==> src/rtl/dead_time_inserter.sv <==
// Three-phase dead-time inserter. Each phase has its own FSM that turns the
// modulator's {hi,lo} switch command into gate drives. Whenever a phase
// changes between HI and LO, both gates stay off for DT_CYCLES clocks, so the
// two switches of a leg can never conduct at the same time.
// Gate outputs come only from registered state. Nothing from in*/en reaches
// g* combinationally, and the value 2'b11 can never be produced.
module dead_time_inserter #(
  parameter int DT_CYCLES = 8,
  parameter int CNT_W     = 8
) (
  input  logic       clk,
  input  logic       rst,      // asynchronous, active-low
  input  logic       en,
  input  logic [1:0] in1,
  input  logic [1:0] in2,
  input  logic [1:0] in3,
  output logic [1:0] g1,
  output logic [1:0] g2,
  output logic [1:0] g3,
  output logic [2:0] illegal
);

  typedef enum logic [1:0] {
    ST_OFF  = 2'd0,
    ST_HI   = 2'd1,
    ST_LO   = 2'd2,
    ST_DEAD = 2'd3
  } state_t;

  // Count value on the last cycle of the dead interval. The DEAD state is
  // entered with cnt=0, so DT_CYCLES cycles of 00 are produced in total.
  localparam logic [CNT_W-1:0] DT_LAST = CNT_W'(DT_CYCLES - 1);

  logic [2:0][1:0] cmd_w;
  logic [2:0][1:0] gate_w;

  assign cmd_w[0] = in1;
  assign cmd_w[1] = in2;
  assign cmd_w[2] = in3;

  assign g1 = gate_w[0];
  assign g2 = gate_w[1];
  assign g3 = gate_w[2];

  for (genvar gi = 0; gi < 3; gi++) begin : g_phase
    state_t           state_q, state_d;
    logic [CNT_W-1:0] cnt_q, cnt_d;
    logic [1:0]       gate_q, gate_d;
    logic             ill_q, ill_d;
    logic             req_hi, req_lo;

    // Effective request: with en low, or for 00/11, the request is off.
    always_comb begin
      req_hi = en && (cmd_w[gi] == 2'b10);
      req_lo = en && (cmd_w[gi] == 2'b01);
    end

    // Next-state, dead-time counter, gate decode and sticky illegal flag.
    always_comb begin
      state_d = state_q;
      cnt_d   = cnt_q;
      ill_d   = ill_q | (cmd_w[gi] == 2'b11);
      unique case (state_q)
        ST_OFF: begin
          // Gates are already off, so either side may switch on at once.
          if (req_hi) begin
            state_d = ST_HI;
          end else if (req_lo) begin
            state_d = ST_LO;
          end
        end
        ST_HI: begin
          if (!req_hi) begin
            state_d = ST_DEAD;
            cnt_d   = '0;
          end
        end
        ST_LO: begin
          if (!req_lo) begin
            state_d = ST_DEAD;
            cnt_d   = '0;
          end
        end
        ST_DEAD: begin
          // The timer keeps running whatever the request does. The
          // request is only looked at on the final edge.
          if (cnt_q != DT_LAST) begin
            cnt_d = cnt_q + 1'b1;
          end else if (req_hi) begin
            state_d = ST_HI;
          end else if (req_lo) begin
            state_d = ST_LO;
          end else begin
            state_d = ST_OFF;
          end
        end
        default: begin
          state_d = ST_OFF;
        end
      endcase

      // The gate register is loaded from the state it is entering, so the
      // output always matches the registered state.
      unique case (state_d)
        ST_HI:   gate_d = 2'b10;
        ST_LO:   gate_d = 2'b01;
        default: gate_d = 2'b00;
      endcase
    end

    // Phase state registers. Reset clears them without waiting for clk.
    always_ff @(posedge clk or negedge rst) begin
      if (!rst) begin
        state_q <= ST_OFF;
        cnt_q   <= '0;
        gate_q  <= 2'b00;
        ill_q   <= 1'b0;
      end else begin
        state_q <= state_d;
        cnt_q   <= cnt_d;
        gate_q  <= gate_d;
        ill_q   <= ill_d;
      end
    end

    assign gate_w[gi]  = gate_q;
    assign illegal[gi] = ill_q;
  end

endmodule

==> config.mk <==
export PLATFORM = ihp-sg13g2
export DESIGN_NAME = dead_time_inserter
export DESIGN_NICKNAME = d
export VERILOG_FILES = /design/src/rtl/dead_time_inserter.sv
export SDC_FILE = /design/constraint.sdc
export NUM_CORES = 1
export LEC_CHECK = 0
export ABC_AREA = 1
export BUFFER_PORTS_ARGS = -buffer_cell sg13g2_buf_2
export CORE_MARGIN = 18
export CORE_UTILIZATION = 40
export DETAILED_ROUTE_END_ITERATION = 10
export MAX_ROUTING_LAYER = Metal4
export PLACE_DENSITY = 0.67
export RECOVER_POWER = 50
export SLEW_MARGIN = 20
export SYNTH_ARGS = -nofsm -noshare
export SYNTH_HDL_FRONTEND = slang
export SYNTH_SLANG_ARGS = --single-unit
==> constraint.sdc <==
create_clock -name clk -period 1 [get_ports clk]
set_input_delay 0.1 -clock clk [delete_from_list [all_inputs] [get_ports clk]]
set_output_delay 0.1 -clock clk [all_outputs]
set_load 0.01 [all_outputs]
==> ihp-sg13g2_excerpts/config.mk <==
# From ihp-sg13g2/config.mk (excerpt)
# A value set with ?= is a default, which the design's own settings replace.
export DONT_USE_CELLS += \
sg13g2_lgcp_1 \
sg13g2_sighold \
sg13g2_slgcp_1 \
sg13g2_dfrbp_2
export IO_PLACER_V ?= Metal2
export IO_PLACER_H ?= Metal3
export MIN_ROUTING_LAYER    ?= Metal2
export MAX_ROUTING_LAYER    ?= Metal5
==> ihp-sg13g2_excerpts/tech.lef <==
# From ihp-sg13g2/lef/sg13g2_tech.lef (excerpt)
LAYER Metal1
  TYPE ROUTING ;
  DIRECTION HORIZONTAL ;
  PITCH 0.42 ;
  WIDTH 0.16 ;
END Metal1
LAYER Metal2
  TYPE ROUTING ;
  DIRECTION VERTICAL ;
  PITCH 0.48 ;
  WIDTH 0.20 ;
END Metal2
LAYER Metal3
  TYPE ROUTING ;
  DIRECTION HORIZONTAL ;
  PITCH 0.42 ;
  WIDTH 0.20 ;
END Metal3
LAYER Metal4
  TYPE ROUTING ;
  DIRECTION VERTICAL ;
  PITCH 0.48 ;
  WIDTH 0.20 ;
END Metal4
LAYER Metal5
  TYPE ROUTING ;
  DIRECTION HORIZONTAL ;
  PITCH 0.42 ;
  WIDTH 0.20 ;
END Metal5
# From ihp-sg13g2/lef/sg13g2_stdcell.lef (excerpt)
SITE CoreSite
  CLASS CORE ;
  SIZE 0.48 BY 3.78 ;
END CoreSite
==> ihp-sg13g2_excerpts/setRC.tcl <==
# From ihp-sg13g2/setRC.tcl (excerpt)
# kohm/um and pF/um, for estimates until the routed wires are extracted.
set_layer_rc -layer Metal2 -resistance 2.53519E-03 -capacitance 1.69121E-04
set_layer_rc -layer Metal3 -resistance 1.54329E-03 -capacitance 1.82832E-04
set_layer_rc -layer Metal4 -resistance 6.31424E-04 -capacitance 1.66454E-04
set_layer_rc -layer Metal5 -resistance 6.84051E-04 -capacitance 8.57431E-05
set_wire_rc -signal -resistance 2.07259E-03 -capacitance 1.73072E-04
set_wire_rc -clock -resistance 2.48603E-03 -capacitance 1.44812E-04
==> ihp-sg13g2_excerpts/cells.lib <==
/* Parts of the Liberty data used for synthesis and timing (excerpt, values as in the source).
   Cells: for some kinds of gate, the type with the most total area after synthesis (run 1). Some
   cells of the worst setup path after layout (run 1) are included. Delay tables are given for some
   arcs of that path. Further tables are examples, with their first few index points only.
   Everything else is left out. */
/* ihp-sg13g2/lib/sg13g2_stdcell_typ_1p20V_25C.lib */
library (sg13g2_stdcell_typ_1p20V_25C) {
  delay_model : table_lookup;
  capacitive_load_unit (1,pf);
  leakage_power_unit : "1pW";
  time_unit : "1ns";
  voltage_unit : "1V";
  input_threshold_pct_fall : 50;
  input_threshold_pct_rise : 50;
  nom_temperature : 25;
  nom_voltage : 1.2;
  output_threshold_pct_fall : 50;
  output_threshold_pct_rise : 50;
  slew_lower_threshold_pct_fall : 20;
  slew_lower_threshold_pct_rise : 20;
  slew_upper_threshold_pct_fall : 80;
  slew_upper_threshold_pct_rise : 80;
  operating_conditions (sg13g2_stdcell_typ_1p20V_25C) {
    process : 1;
    temperature : 25;
    voltage : 1.2;
  }
  power_lut_template (POWER_7x7ds1) {
    variable_1 : input_transition_time;
    variable_2 : total_output_net_capacitance;
  }
  lu_table_template (TIMING_DELAY_7x7ds1) {
    variable_1 : input_net_transition;
    variable_2 : total_output_net_capacitance;
  }
  power_lut_template (passive_POWER_7x1ds1) {
    variable_1 : input_transition_time;
  }
  cell (sg13g2_dfrbpq_1) {
    area : 48.9888;
    cell_leakage_power : 510.516;
    pin (Q) {
      direction : "output";
      function : "IQ";
      timing () {
        related_pin : "CLK";
        timing_sense : non_unate;
        timing_type : rising_edge;
        cell_rise (TIMING_DELAY_7x7ds1) {
          index_1 ("0.0186, 0.0966, 0.174, 0.3294, 0.6408, 1.263, 2.5074");
          index_2 ("0.001, 0.0234, 0.039, 0.0648, 0.108, 0.18, 0.3");
          values ( \
            "0.156312, 0.221556, 0.264872, 0.336742, 0.456284, 0.655461, 0.98727", \
            "0.193883, 0.259702, 0.303134, 0.374646, 0.494267, 0.693571, 1.02603", \
            "0.219552, 0.28525, 0.328671, 0.400172, 0.519756, 0.718981, 1.05283", \
            "0.258003, 0.323679, 0.367198, 0.438686, 0.558207, 0.75734, 1.0894", \
            "0.313349, 0.378983, 0.422406, 0.494019, 0.613563, 0.812697, 1.14462", \
            "0.389671, 0.455303, 0.498808, 0.570266, 0.689911, 0.889149, 1.22102", \
            "0.492522, 0.55849, 0.601935, 0.673454, 0.793027, 0.992345, 1.32417" \
          );
        }
      }
    }
    pin (CLK) {
      direction : "input";
      capacitance : 0.00276968;
      internal_power () {
        rise_power (passive_POWER_7x1ds1) {
          index_1 ("0.0186, 0.0966");
          values ( \
            "0.0110468, 0.0106605" \
          );
        }
      }
    }
    pin (D) {
      direction : "input";
      capacitance : 0.00141962;
    }
    pin (RESET_B) {
      direction : "input";
      capacitance : 0.00508666;
    }
    ff (IQ,IQN) {
      clear : "RESET_B'";
      clocked_on : "CLK";
      next_state : "D";
    }
  }
  cell (sg13g2_nand2_1) {
    area : 7.2576;
    cell_leakage_power : 81.2456;
    pin (Y) {
      direction : "output";
      function : "!(A*B)";
      internal_power () {
        related_pin : "B";
        rise_power (POWER_7x7ds1) {
          index_1 ("0.0186, 0.0966, 0.174");
          index_2 ("0.001, 0.0234, 0.039");
          values ( \
            "0.00191815, 0.00206323, 0.00203896", \
            "0.00176814, 0.00192937, 0.00193448", \
            "0.00188254, 0.00186873, 0.00190522" \
          );
        }
      }
    }
    pin (A) {
      direction : "input";
      capacitance : 0.00288593;
    }
    pin (B) {
      direction : "input";
      capacitance : 0.00297812;
    }
  }
  cell (sg13g2_nor2_2) {
    area : 10.8864;
    pin (Y) {
      direction : "output";
      function : "!(A+B)";
      timing () {
        related_pin : "B";
        timing_sense : negative_unate;
        timing_type : combinational;
        cell_rise (TIMING_DELAY_7x7ds1) {
          index_1 ("0.0186, 0.0966, 0.174, 0.3294, 0.6408, 1.263, 2.5074");
          index_2 ("0.001, 0.0234, 0.039, 0.0648, 0.108, 0.18, 0.3");
          values ( \
            "0.0310609, 0.0993172, 0.144975, 0.219761, 0.344584, 0.552478, 0.899323", \
            "0.0515849, 0.133242, 0.179925, 0.255235, 0.380412, 0.588677, 0.935714", \
            "0.062146, 0.161613, 0.212425, 0.289809, 0.415365, 0.623506, 0.970105", \
            "0.0767924, 0.204997, 0.266687, 0.354271, 0.486423, 0.696637, 1.04305", \
            "0.0960221, 0.26652, 0.346924, 0.456857, 0.612191, 0.839146, 1.19266", \
            "0.121341, 0.34647, 0.454533, 0.599503, 0.797765, 1.07213, 1.46405", \
            "0.153764, 0.45101, 0.594452, 0.790402, 1.05603, 1.41106, 1.90204" \
          );
        }
      }
    }
    pin (A) {
      direction : "input";
      capacitance : 0.00580332;
    }
    pin (B) {
      direction : "input";
      capacitance : 0.00560432;
    }
  }
  cell (sg13g2_o21ai_1) {
    area : 9.072;
    cell_leakage_power : 126.64;
    pin (Y) {
      direction : "output";
      function : "!((A1+A2)*B1)";
    }
    pin (A1) {
      direction : "input";
      capacitance : 0.00337155;
    }
    pin (A2) {
      direction : "input";
      capacitance : 0.0033406;
    }
    pin (B1) {
      direction : "input";
      capacitance : 0.00320963;
    }
  }
}
---- The excerpt's cells in the synthesized netlist (run 1) ----
instances and area
  cell                           count  total area (sq um)
  dfrbpq_1                       39     1910.6
  nand2_1                        55     399.2
  o21ai_1                        21     190.5
  nor2_2                         1      10.9
  types not in the excerpt (19)  117    1003.4
  all cells                      233    3514.5

---- Cell delays on the worst setup path of the routed design (run 1) ----
With extracted wires. A load is pins plus wire; the timer also models wire resistance, so a delay can differ from the table's value at that load.
start of the path
  kind .................................... register to register
  clock arrival at the launching flip-flop .. 0.2225 ns
arcs
  cell      timing arc  transitions   wire delay to the input (ns)  slew at the input (ns)  load capacitance (pF)  cell delay (ns)  output arrival (ns)
  dfrbpq_1  CLK -> Q    rise -> rise  0.0000                        0.0388                  0.0083                 0.1873           0.4098
  nand3_1   C -> Y      rise -> fall  0.0001                        0.0435                  0.0167                 0.1613           0.5712
  buf_1     A -> X      fall -> fall  0.0001                        0.1568                  0.0079                 0.1186           0.6900
  nor2_2    B -> Y      fall -> rise  0.0001                        0.0373                  0.0169                 0.0866           0.7766
  buf_1     A -> X      rise -> rise  0.0001                        0.0866                  0.0084                 0.1006           0.8773
  nand2_2   A -> Y      rise -> fall  0.0001                        0.0447                  0.0095                 0.0547           0.9321
  nand2_1   A -> Y      fall -> rise  0.0000                        0.0479                  0.0042                 0.0408           0.9729
  nand3_1   A -> Y      rise -> fall  0.0000                        0.0320                  0.0032                 0.0617           1.0347
  nand2_1   B -> Y      fall -> rise  0.0000                        0.0549                  0.0021                 0.0420           1.0766
end of the path
  arrival ................................. 1.0767 ns
  required time ........................... 1.1102 ns
  path slack .............................. 0.0336 ns

==> reports/qor.yml, run 1 <==
outcome:
  outcome: "completed"
route:
  wirelength_metal2_mm: 3.14
  wl_metal4_um: 40
  wl_per_cell_um: 18.9
  avgViaCountPerCell: 5.54
  drtPass1Iterations: 4
  drt-total-wl_mm: 5.56
  route.metal3.wl_mm: 2.37
  drcViolationCount: 0
  routed.top_layer: "Metal4"
  drt_iter0_drc: 97
  ant_nets: 0
  vias: 1628
timing:
  setup-tns-final_ps: 0
  final-setup-viol-count: 0
  drv_slew: 0
  fin_crit_ps: 966
  relSlewSlack: 0.900
  skew_ps: 5.51
  fin_crit_sh: 0.966
  final-hold-violation-count: 0
  timing.fmax_mhz: 1030
  drv_fanout: 0
  rsz0062_at_grt: "yes"
  tightest_slew_ps: 250
setup_path:
  worst_ep_required_time_ps: 1110
  cp-start-kind: "register"
  critPathArrivalTime_ps: 1080
  cp_slowest_cell: "dfrbpq_1"
  path_cells: "nand3_1, buf_1, nor2_2, buf_1, nand2_2, nand2_1, nand3_1, nand2_1"
  path_delay_family: "simple AND/OR/NAND/NOR gates"
  critical_path_class: "register to register"
  critPathMaxStageDelay_ps: 190
  path_buf_inv: 2
  crit_fanout: 4
  end_kind: "register"
final_layout:
  drive_above_1_share: 0.214
  final_cells: 294
  final_nets: 304
  area_growth_pct: 18.2
  stdcell_area_sq_mm: 0.00415
  n_antenna_cell: 0
power:
  p_leak_nw: 285
  peakVddDrop_uv: 9820
  p_per_area_mw_per_mm2: 1180
synth:
  synth_cells: 233
  synth_top_area_cell: "dfrbpq_1"
  synth.area.top_cells: "dfrbpq_1 (54%), nand2_1 (11%), nand3_1 (5.9%)"
  synth-seq-area-share: 0.544
  synth.avg_cell_area_sq_um: 15.1
  ys_ff_latch: 39
  syn_nets: 242
  syn_area_sq_mm: 0.00351
  yosys_warnings: 1
  synth_top_cell_area_share: 0.544
  yosys.cell_types.count: 23
job:
  max_cap_violations: 0
clocking:
  cts_tree: "done"
  worstSkewPairLatency_ps: 230
  clock_sinks: 39
  ctsHtreeMaxLevel: 3
  clkTransAtPathRegs_ps: 40
  numCtsBuffers: 9
  clock_tree.buffer_depth: 2
  root_buffer: "buf_4"
hold_path:
  hp-class: "primary input to register"
global_routing:
  grt_start_max_net_pins: 9
  grt_overflow_total: 0
  grt_pass1_wl_mm: 8.93
  first_global_vias: 1690
  grt_use_total: 0.0655
  antenna_found_initial: 0
placed_design:
  place_area_sq_mm: 0.00381
  place.gp.congestion: 0.619
  portBuffers: 17
  dp_hpwl_mm: 3.96
  dp.cells: 267
floorplanning:
  io_pins: 18
  initial_utilization: 0.416
  die_x_um: 130
  coreArea_sq_mm: 0.00845
  chipHeight_um: 130
  tap_cells: 0
  num_rows: 24
  die_area_sq_mm: 0.0168
[report_power, final]
group          switching [mW]  internal [mW]
sequential              0.197           2.75
combinational           0.743          0.544
clock                   0.347          0.333
total                    1.29           3.63
[per-layer routing]
metal | vias to the layer above | GRT usage
Metal1 | 910 | -
Metal2 | 704 | 0.119
Metal3 | 14 | 0.0746
Metal4 | 0 | 0
Metal5 | - | -
[placed cells by master (no fill, tap or decap)]
cell type and instances:
buf_4 9, inv_1 27, nor3_1 5, xnor2_1 1
nand3b_1 6, o21ai_1 21, nand3_1 23, nand2_1 43
nand4_1 1, a21o_1 4, a21oi_2 1, buf_8 1
nor2b_1 2, nor2_2 4, and3_1 1, buf_1 34
dfrbpq_1 32, and2_1 1, nor2_1 11, inv_2 3
nand2b_1 8, dfrbpq_2 7, a21oi_1 10, nor4_2 1
nand2_2 16, xor2_1 1, inv_4 1, buf_2 19
nor3_2 1
[Yosys cell counts]
library cell / count
nor2_2: 1
and2_1: 1
dfrbpq_1: 39
nand3_1: 23
inv_1: 29
buf_1: 3
xnor2_1: 1
nand2_2: 4
nor3_1: 5
nor2_1: 14
a21oi_1: 11
and3_1: 1
nand3b_1: 6
o21ai_1: 21
nor3_2: 1
nand4_1: 1
xor2_1: 1
nand2_1: 55
nor4_2: 1
inv_2: 1
nand2b_1: 8
nor2b_1: 2
a21o_1: 4
[worst register-to-register path: stages (launching register included)]
cell and delay [ps]:
dfrbpq_1 190, nand3_1 160, buf_1 120, nor2_2 90, buf_1 100, nand2_2 50, nand2_1 40, nand3_1 60
nand2_1 40
[metrics by stage]
stage               setup slack (ps)  hold slack [ps]  utilization  total power [mW]
global route                   -58.3             43.8        0.492              5.23
floorplan                       78.0              197            -              3.70
finish                          33.6             69.9        0.492              4.92
detailed placement              31.0              275        0.451              4.08
CTS                             15.0             57.5        0.467              4.77
global placement                35.0              272        0.451              4.05
[state kept, by name (all words and copies together) (netlist names)]
register / cells
g_phase.state_q: 6
g_phase.ill_q: 3
g3: 2
g_phase.cnt_q: 24
g2: 2
g1: 2
[kinds of logic (layout without fill, tap and decap cells)]
logic type,Yosys count,after routing,share of synthesized area
AOI/OAI and AO/OA,36,36,0.0971
DFF,39,39,0.544
buffers and inverters,33,94,0.0532
and+or+nand+nor,123,123,0.298
xor gates and xnor gates,2,2,0.00826
[cell type report]
class                           count  area [sq um]
Clock inverter                      1          5.44
Timing Repair Buffer               54           443
Fill cell                         513          4290
Sequential cell                    39          1920
Clock buffer                        9           131
Multi-Input combinational cell    161          1480
Inverter                           30           174
[timing repair]
action	4_1_cts	5_1_grt
resized for setup	0	29
hold buffers	0	0
setup buffers	0	17
setup endpoints to repair	0	30
[path summary, 6_finish.rpt]
check	startpoint	to	slack, ps	cells after the start
max in group asynchronous	rst	g_phase[2].cnt_q[1]	500	2
max	g_phase[2].cnt_q[0]	g_phase[2].cnt_q[5]	30	8
max reg2reg	g_phase[2].cnt_q[0]	g_phase[2].cnt_q[5]	30	8
min	in3[1]	g_phase[2].ill_q	70	2
min in group asynchronous	rst	g_phase[0].cnt_q[7]	180	1
min reg2reg	g_phase[1].ill_q	g_phase[1].ill_q	280	1
Note: power is estimated with default switching activity, not from simulation.
==> inputs of run 2 (changes only) <==
Settings changed: CORE_UTILIZATION 40 to 55, PLACE_DENSITY 0.67 to 0.85.
==> run 2 against run 1 <==
  * Worst setup slack got worse by 6.2 ps
  * Hold slack improved by 6.0 ps
  * Flip-flop and latch count stayed put
  * Cell area is 3.8% lower
  * Count of clock-buffer cells in the layout unchanged
  * Via count up 1.2%
  * Sequential power about the same
  * Non-clock buffer count shrank 12
  * Die area down 20%
  * Critical path type unchanged
  * Register-to-register slack barely moved
  * Largest power group unchanged
  * First-iteration DRC count is 11% lower
  * Critical path depth did not move
==> reports/qor.yml, run 2 (same netlist as run 1, synthesis figures left out) <==
setup_path:
  end_kind: "register"
  cp-start-kind: "register"
  critical_path_class: "register to register"
  critPathArrivalTime_ps: 1070
  crit_fanout: 4
  worst_ep_required_time_ps: 1090
placed_design:
  place_area_sq_mm: 0.00376
  dp_hpwl_mm: 3.81
  dp.cells: 263
  place.gp.congestion: 0.583
  portBuffers: 17
clocking:
  cts_tree: "done"
  numCtsBuffers: 9
  ctsHtreeMaxLevel: 3
  root_buffer: "buf_4"
  worstSkewPairLatency_ps: 220
  clock_tree.buffer_depth: 2
  clock_sinks: 39
  clkTransAtPathRegs_ps: 40
final_layout:
  drive_above_1_share: 0.160
  ff_latch_area_sq_mm: 0.00192
  multi_input_area_sq_mm: 0.00143
  mostFrequentLayoutCell: "nand2_1"
  area_growth_pct: 13.6
  largest-register: "g_phase.cnt_q"
  final_nets: 292
  final_cells: 282
  largest_register_ffs: 24
  nFillCells: 299
  final_cell_mix: "nand2_1 (53), dfrbpq_1 (35), inv_1 (28), buf_1 (24), nand3_1 (23)"
  stdcell_area_sq_mm: 0.00399
  top_regs: "g_phase.cnt_q: 24 flops, g_phase.state_q: 6 flops, g_phase.ill_q: 3 flops"
  finish.utilization: 0.663
  n_antenna_cell: 0
route:
  avgViaCountPerCell: 5.84
  drtPass1Iterations: 4
  drcViolationCount: 0
  wl_per_cell_um: 18.4
  ant_nets: 0
  drt_iter0_drc: 86
  drt-total-wl_mm: 5.18
  vias: 1647
power:
  power.switching_mw: 1.24
  p_seq_frac: 0.612
  p_leak_nw: 148
  switching_share: 0.257
  peakVddDrop_uv: 9650
  p_int_mw: 3.57
  combPwrFrac: 0.249
  clkPwrFrac: 0.139
  p_per_area_mw_per_mm2: 1210
  total_power_mw: 4.81
global_routing:
  antenna_found_initial: 0
  use_metal3: 0.0895
  grt_pass1_wl_mm: 8.55
  grt_start_max_net_pins: 9
  grt_use_metal4: 0
  grt_use_total: 0.0769
  metal2_usage: 0.137
  busiest_layer: "Metal2"
  first_global_vias: 1559
  grt_overflow_total: 0
timing:
  relSlewSlack: 0.907
  rsz0062_at_grt: "yes"
  fin_crit_sh: 0.973
  final-hold-violation-count: 0
  final-setup-viol-count: 0
  tightest_slew_ps: 234
  setup-tns-final_ps: 0
  timing.fmax_mhz: 1030
  drv_slew: 0
  skew_ps: 4.64
  fin_crit_ps: 973
  drv_fanout: 0
job:
  max_cap_violations: 0
floorplanning:
  num_rows: 20
  chipHeight_um: 116
  die_area_sq_mm: 0.0134
  io_pins: 18
  tap_cells: 0
  initial_utilization: 0.583
  die_x_um: 116
  coreArea_sq_mm: 0.00602
hold_path:
  hp-class: "primary input to register"
outcome:
  outcome: "completed"
run 2: cell types whose count changed in the layout (fill, tap and decap cells not counted):
cell	delta
nor2_2	-2
buf_1	-10
buf_8	-1
dfrbpq_1	+3
inv_1	+1
inv_4	-1
nand2_2	-10
nand2_1	+10
buf_2	-1
nor2_1	+2
dfrbpq_2	-3
run 2: repair_timing:
action	4_1_cts	5_1_grt
hold buffers	0	0
setup buffers	2	7
endpoints found under the setup margin	10	26
resized for setup	1	9
hold endpoints to repair	0	0
pin swaps	3	8
run 2: area by class of cell:
type,instances,area share
inverters,30,0.0423
flip-flops and latches,39,0.480
clock inverters,1,0.00136
repair buffers,42,0.0845
multi-input cells,161,0.359
clock buffers,9,0.0327
run 2: power groups by stage:
stage | combinational (mW) | clock [mW] | sequential [mW]
after floorplan | 0.774 | 0 | 2.93
final | 1.20 | 0.671 | 2.94
after detailed placement | 1.09 | 0 | 2.94
after global placement | 1.06 | 0 | 2.93
after global routing | 1.35 | 0.753 | 2.98
after CTS | 1.12 | 0.687 | 2.93
run 2: worst paths after layout:
check	start	endpoint	slack (ps)	cells past startpoint
setup / recovery	g_phase[0].cnt_q[2]	g_phase[0].cnt_q[5]	30	8
hold / removal	in1[0]	g_phase[0].ill_q	80	2
max in group asynchronous	rst	g_phase[1].cnt_q[5]	530	2
setup reg to reg	g_phase[0].cnt_q[2]	g_phase[0].cnt_q[5]	30	8
hold reg to reg	g_phase[0].ill_q	g_phase[0].ill_q	290	1
min in group asynchronous	rst	g_phase[0].cnt_q[7]	170	1
run 2: worst max-delay path, cell delays in order, from the launching register on:
cell	delay (ps)
dfrbpq_2	190
nand3_1	100
buf_2	110
nor3_2	140
buf_1	110
inv_2	30
nand2_1	40
nand3_1	80
o21ai_1	50
run 2: layer usage:
layer / vias up / wire length (um)
Metal3: 35 / 2290
Metal4: 0 / 85
Metal1: 885 / -
Metal2: 727 / 2810
Metal5: - / 0
run 2: stage by stage:
stage          hold WS [ps]  setup WS (ps)
2_1_floorplan           197           78.0
3_3_place_gp            273           15.5
3_5_place_dp            277          -15.5
4_1_cts                71.4           11.5
5_1_grt                56.5          -66.5
6_report               75.9           27.3
==> inputs of run 3 (changes only) <==
Settings changed: CELL_PAD_IN_SITES_DETAIL_PLACEMENT set to 2, CELL_PAD_IN_SITES_GLOBAL_PLACEMENT set to 2, CORE_UTILIZATION 55 to 38, PLACE_DENSITY 0.85 to 0.88.
==> run 3 against run 2 <==
  * The run now ends with negative setup slack unresolved
  * Clock skew barely moved
  * Highest routed layer unchanged
  * Critical endpoint is now g_phase[0].cnt_q[4]
  * Via count rose by 8.5%
  * Wire length rose by 49%
  * Clock power rose by 2%
  * Non-clock buffer count rose by 23
  * Total power rose by 7.5%
  * Sequential share of layout area fell by 3.1 points
==> reports/qor.yml, run 3 (same netlist as run 1, synthesis figures left out) <==
outcome:
  outcome: "complete, but fails checks"
  violations: "negative setup slack"
setup_path:
  path_common_cell: "nand3_1"
  crit_fanout: 8
  worst_ep_required_time_ps: 1090
  critPathArrivalTime_ps: 1120
  critPathMaxStageDelay_ps: 190
  path_delay_family: "simple AND/OR/NAND/NOR gates"
  cp_slowest_cell: "dfrbpq_2"
  critical_path_class: "register to register"
  path_cells: "nand3_1, buf_1, inv_2, nand3_1, nand2_2, nor2_2, o21ai_1"
  path_buf_inv: 2
  cp-start-kind: "register"
  end_kind: "register"
route:
  drtPass1Iterations: 4
  drt_iter0_drc: 113
  drt-total-wl_mm: 7.74
  wirelength_metal2_mm: 4.80
  vias: 1787
  ant_nets: 0
  wl_per_cell_um: 25.4
  drcViolationCount: 0
  avgViaCountPerCell: 5.86
  wl_metal4_um: 60
  route.metal3.wl_mm: 2.88
timing:
  relSlewSlack: 0.898
  drv_fanout: 0
  timing.fmax_mhz: 967
  skew_ps: 4.17
  fin_crit_sh: 1.03
  final-hold-violation-count: 0
  fin_crit_ps: 1030
  drv_slew: 0
  final-setup-viol-count: 8
  fin_ws_ps: -33.7
  tightest_slew_ps: 255
  hold_ws_ps: 62.4
  rsz0062_at_grt: "yes"
power:
  peakVddDrop_uv: 10300
  p_int_mw: 3.72
  switching_share: 0.281
  combPwrFrac: 0.292
  p_per_area_mw_per_mm2: 1200
  p_leak_nw: 313
  p_seq_frac: 0.575
  clkPwrFrac: 0.133
  power.switching_mw: 1.45
final_layout:
  ff_latch_area_sq_mm: 0.00193
  largest_register_ffs: 24
  mostFrequentLayoutCell: "buf_1"
  final_cells: 305
  final_nets: 315
  area_growth_pct: 22.2
  n_antenna_cell: 0
  nFillCells: 592
  multi_input_area_sq_mm: 0.00151
  largest-register: "g_phase.cnt_q"
  final_cell_mix: "buf_1 (44), nand2_1 (41), dfrbpq_1 (28), inv_1 (26), nand3_1 (23)"
  drive_above_1_share: 0.246
  top_regs: "g_phase.cnt_q: 24 flops, g_phase.state_q: 6 flops, g_phase.ill_q: 3 flops"
clocking:
  clock_sinks: 39
  ctsHtreeMaxLevel: 3
  cts_tree: "done"
  numCtsBuffers: 9
  root_buffer: "buf_4"
  clkTransAtPathRegs_ps: 40
  worstSkewPairLatency_ps: 230
  postCtsHoldBufs: 0
  clock_tree.buffer_depth: 2
floorplanning:
  initial_utilization: 0.389
  io_pins: 18
  tap_cells: 0
  die_area_sq_mm: 0.0175
  coreArea_sq_mm: 0.00903
  die_x_um: 132
  chipHeight_um: 132
  num_rows: 25
global_routing:
  grt_overflow_total: 0
  grt_pass1_wl_mm: 11.5
  grt_use_total: 0.0822
  first_global_vias: 1897
  antenna_found_initial: 0
  grt_start_max_net_pins: 9
placed_design:
  portBuffers: 17
  place.gp.congestion: 0.566
  dp.cells: 274
  place_ws_ps: -37.0
  dp_hpwl_mm: 5.18
hold_path:
  hp-class: "primary input to register"
job:
  max_cap_violations: 0
run 3: cell count changes in the layout (fill, tap and decap cells not counted), sizes merged:
cell  change
buf      +23
run 3: path summary, 6_finish.rpt:
kind | cells after the start | endpoint | slack (ps) | startpoint
worst min register to register | 1 | g_phase[0].ill_q | 290 | g_phase[0].ill_q
worst max register to register | 7 | g_phase[0].cnt_q[4] | -30 | g_phase[0].cnt_q[1]
worst max-delay path | 7 | g_phase[0].cnt_q[4] | -30 | g_phase[0].cnt_q[1]
max in group asynchronous | 3 | g_phase[1].cnt_q[7] | 400 | rst
min in group asynchronous | 1 | g_phase[0].cnt_q[1] | 150 | rst
worst min-delay path | 2 | g_phase[0].ill_q | 60 | in1[0]
run 3: per-stage QoR:
step / total power, mW / cell area, sq um / setup TNS (ps) / utilization
6_report: 5.17 / 4290 / -151 / 0.476
5_1_grt: 5.49 / 4290 / -1590 / 0.476
4_1_cts: 4.97 / 4100 / -1.68 / 0.454
3_5_place_dp: 4.19 / 3870 / -260 / 0.428
3_3_place_gp: 4.11 / 3870 / 0 / 0.428
2_1_floorplan: 3.70 / 3510 / 0 / -
run 3: worst register-to-register path, delay by kind of cell (launching register included):
family / cells / stage delay (ps)
AND/OR/NAND/NOR: 4 / 430
flip-flops: 1 / 190
buffers and inverters: 2 / 150
AO/OA/AOI/OAI: 1 / 130
run 3: what timing repair did:
| item | in CTS | in global routing |
|---|---|---|
| setup endpoints to repair | 11 | 29 |
| pin swaps | 9 | 19 |
| setup buffers | 8 | 14 |
| resized for setup | 14 | 26 |
run 3: layer usage:
metal   part of all wire  vias up  track usage
Metal1                 -      927            -
Metal2              0.62      849        0.164
Metal5                 0        -            -
Metal3              0.37       11       0.0826
Metal4            0.0078        0            0
run 3: power groups by stage:
stage	clock network (mW)	registers, mW	logic, mW
finish	0.687	2.97	1.51
global route	0.773	3.01	1.70
CTS	0.697	2.94	1.33
detailed placement	0	2.95	1.24
global placement	0	2.93	1.18
floorplan	0	2.93	0.774
run 3: area by class of cell:
class	instances	share of cell area
Clock inverter	1	0.00127
Timing Repair Buffer	65	0.127
Sequential cell	39	0.450
Inverter	30	0.0410
Clock buffer	9	0.0304
Multi-Input combinational cell	161	0.351
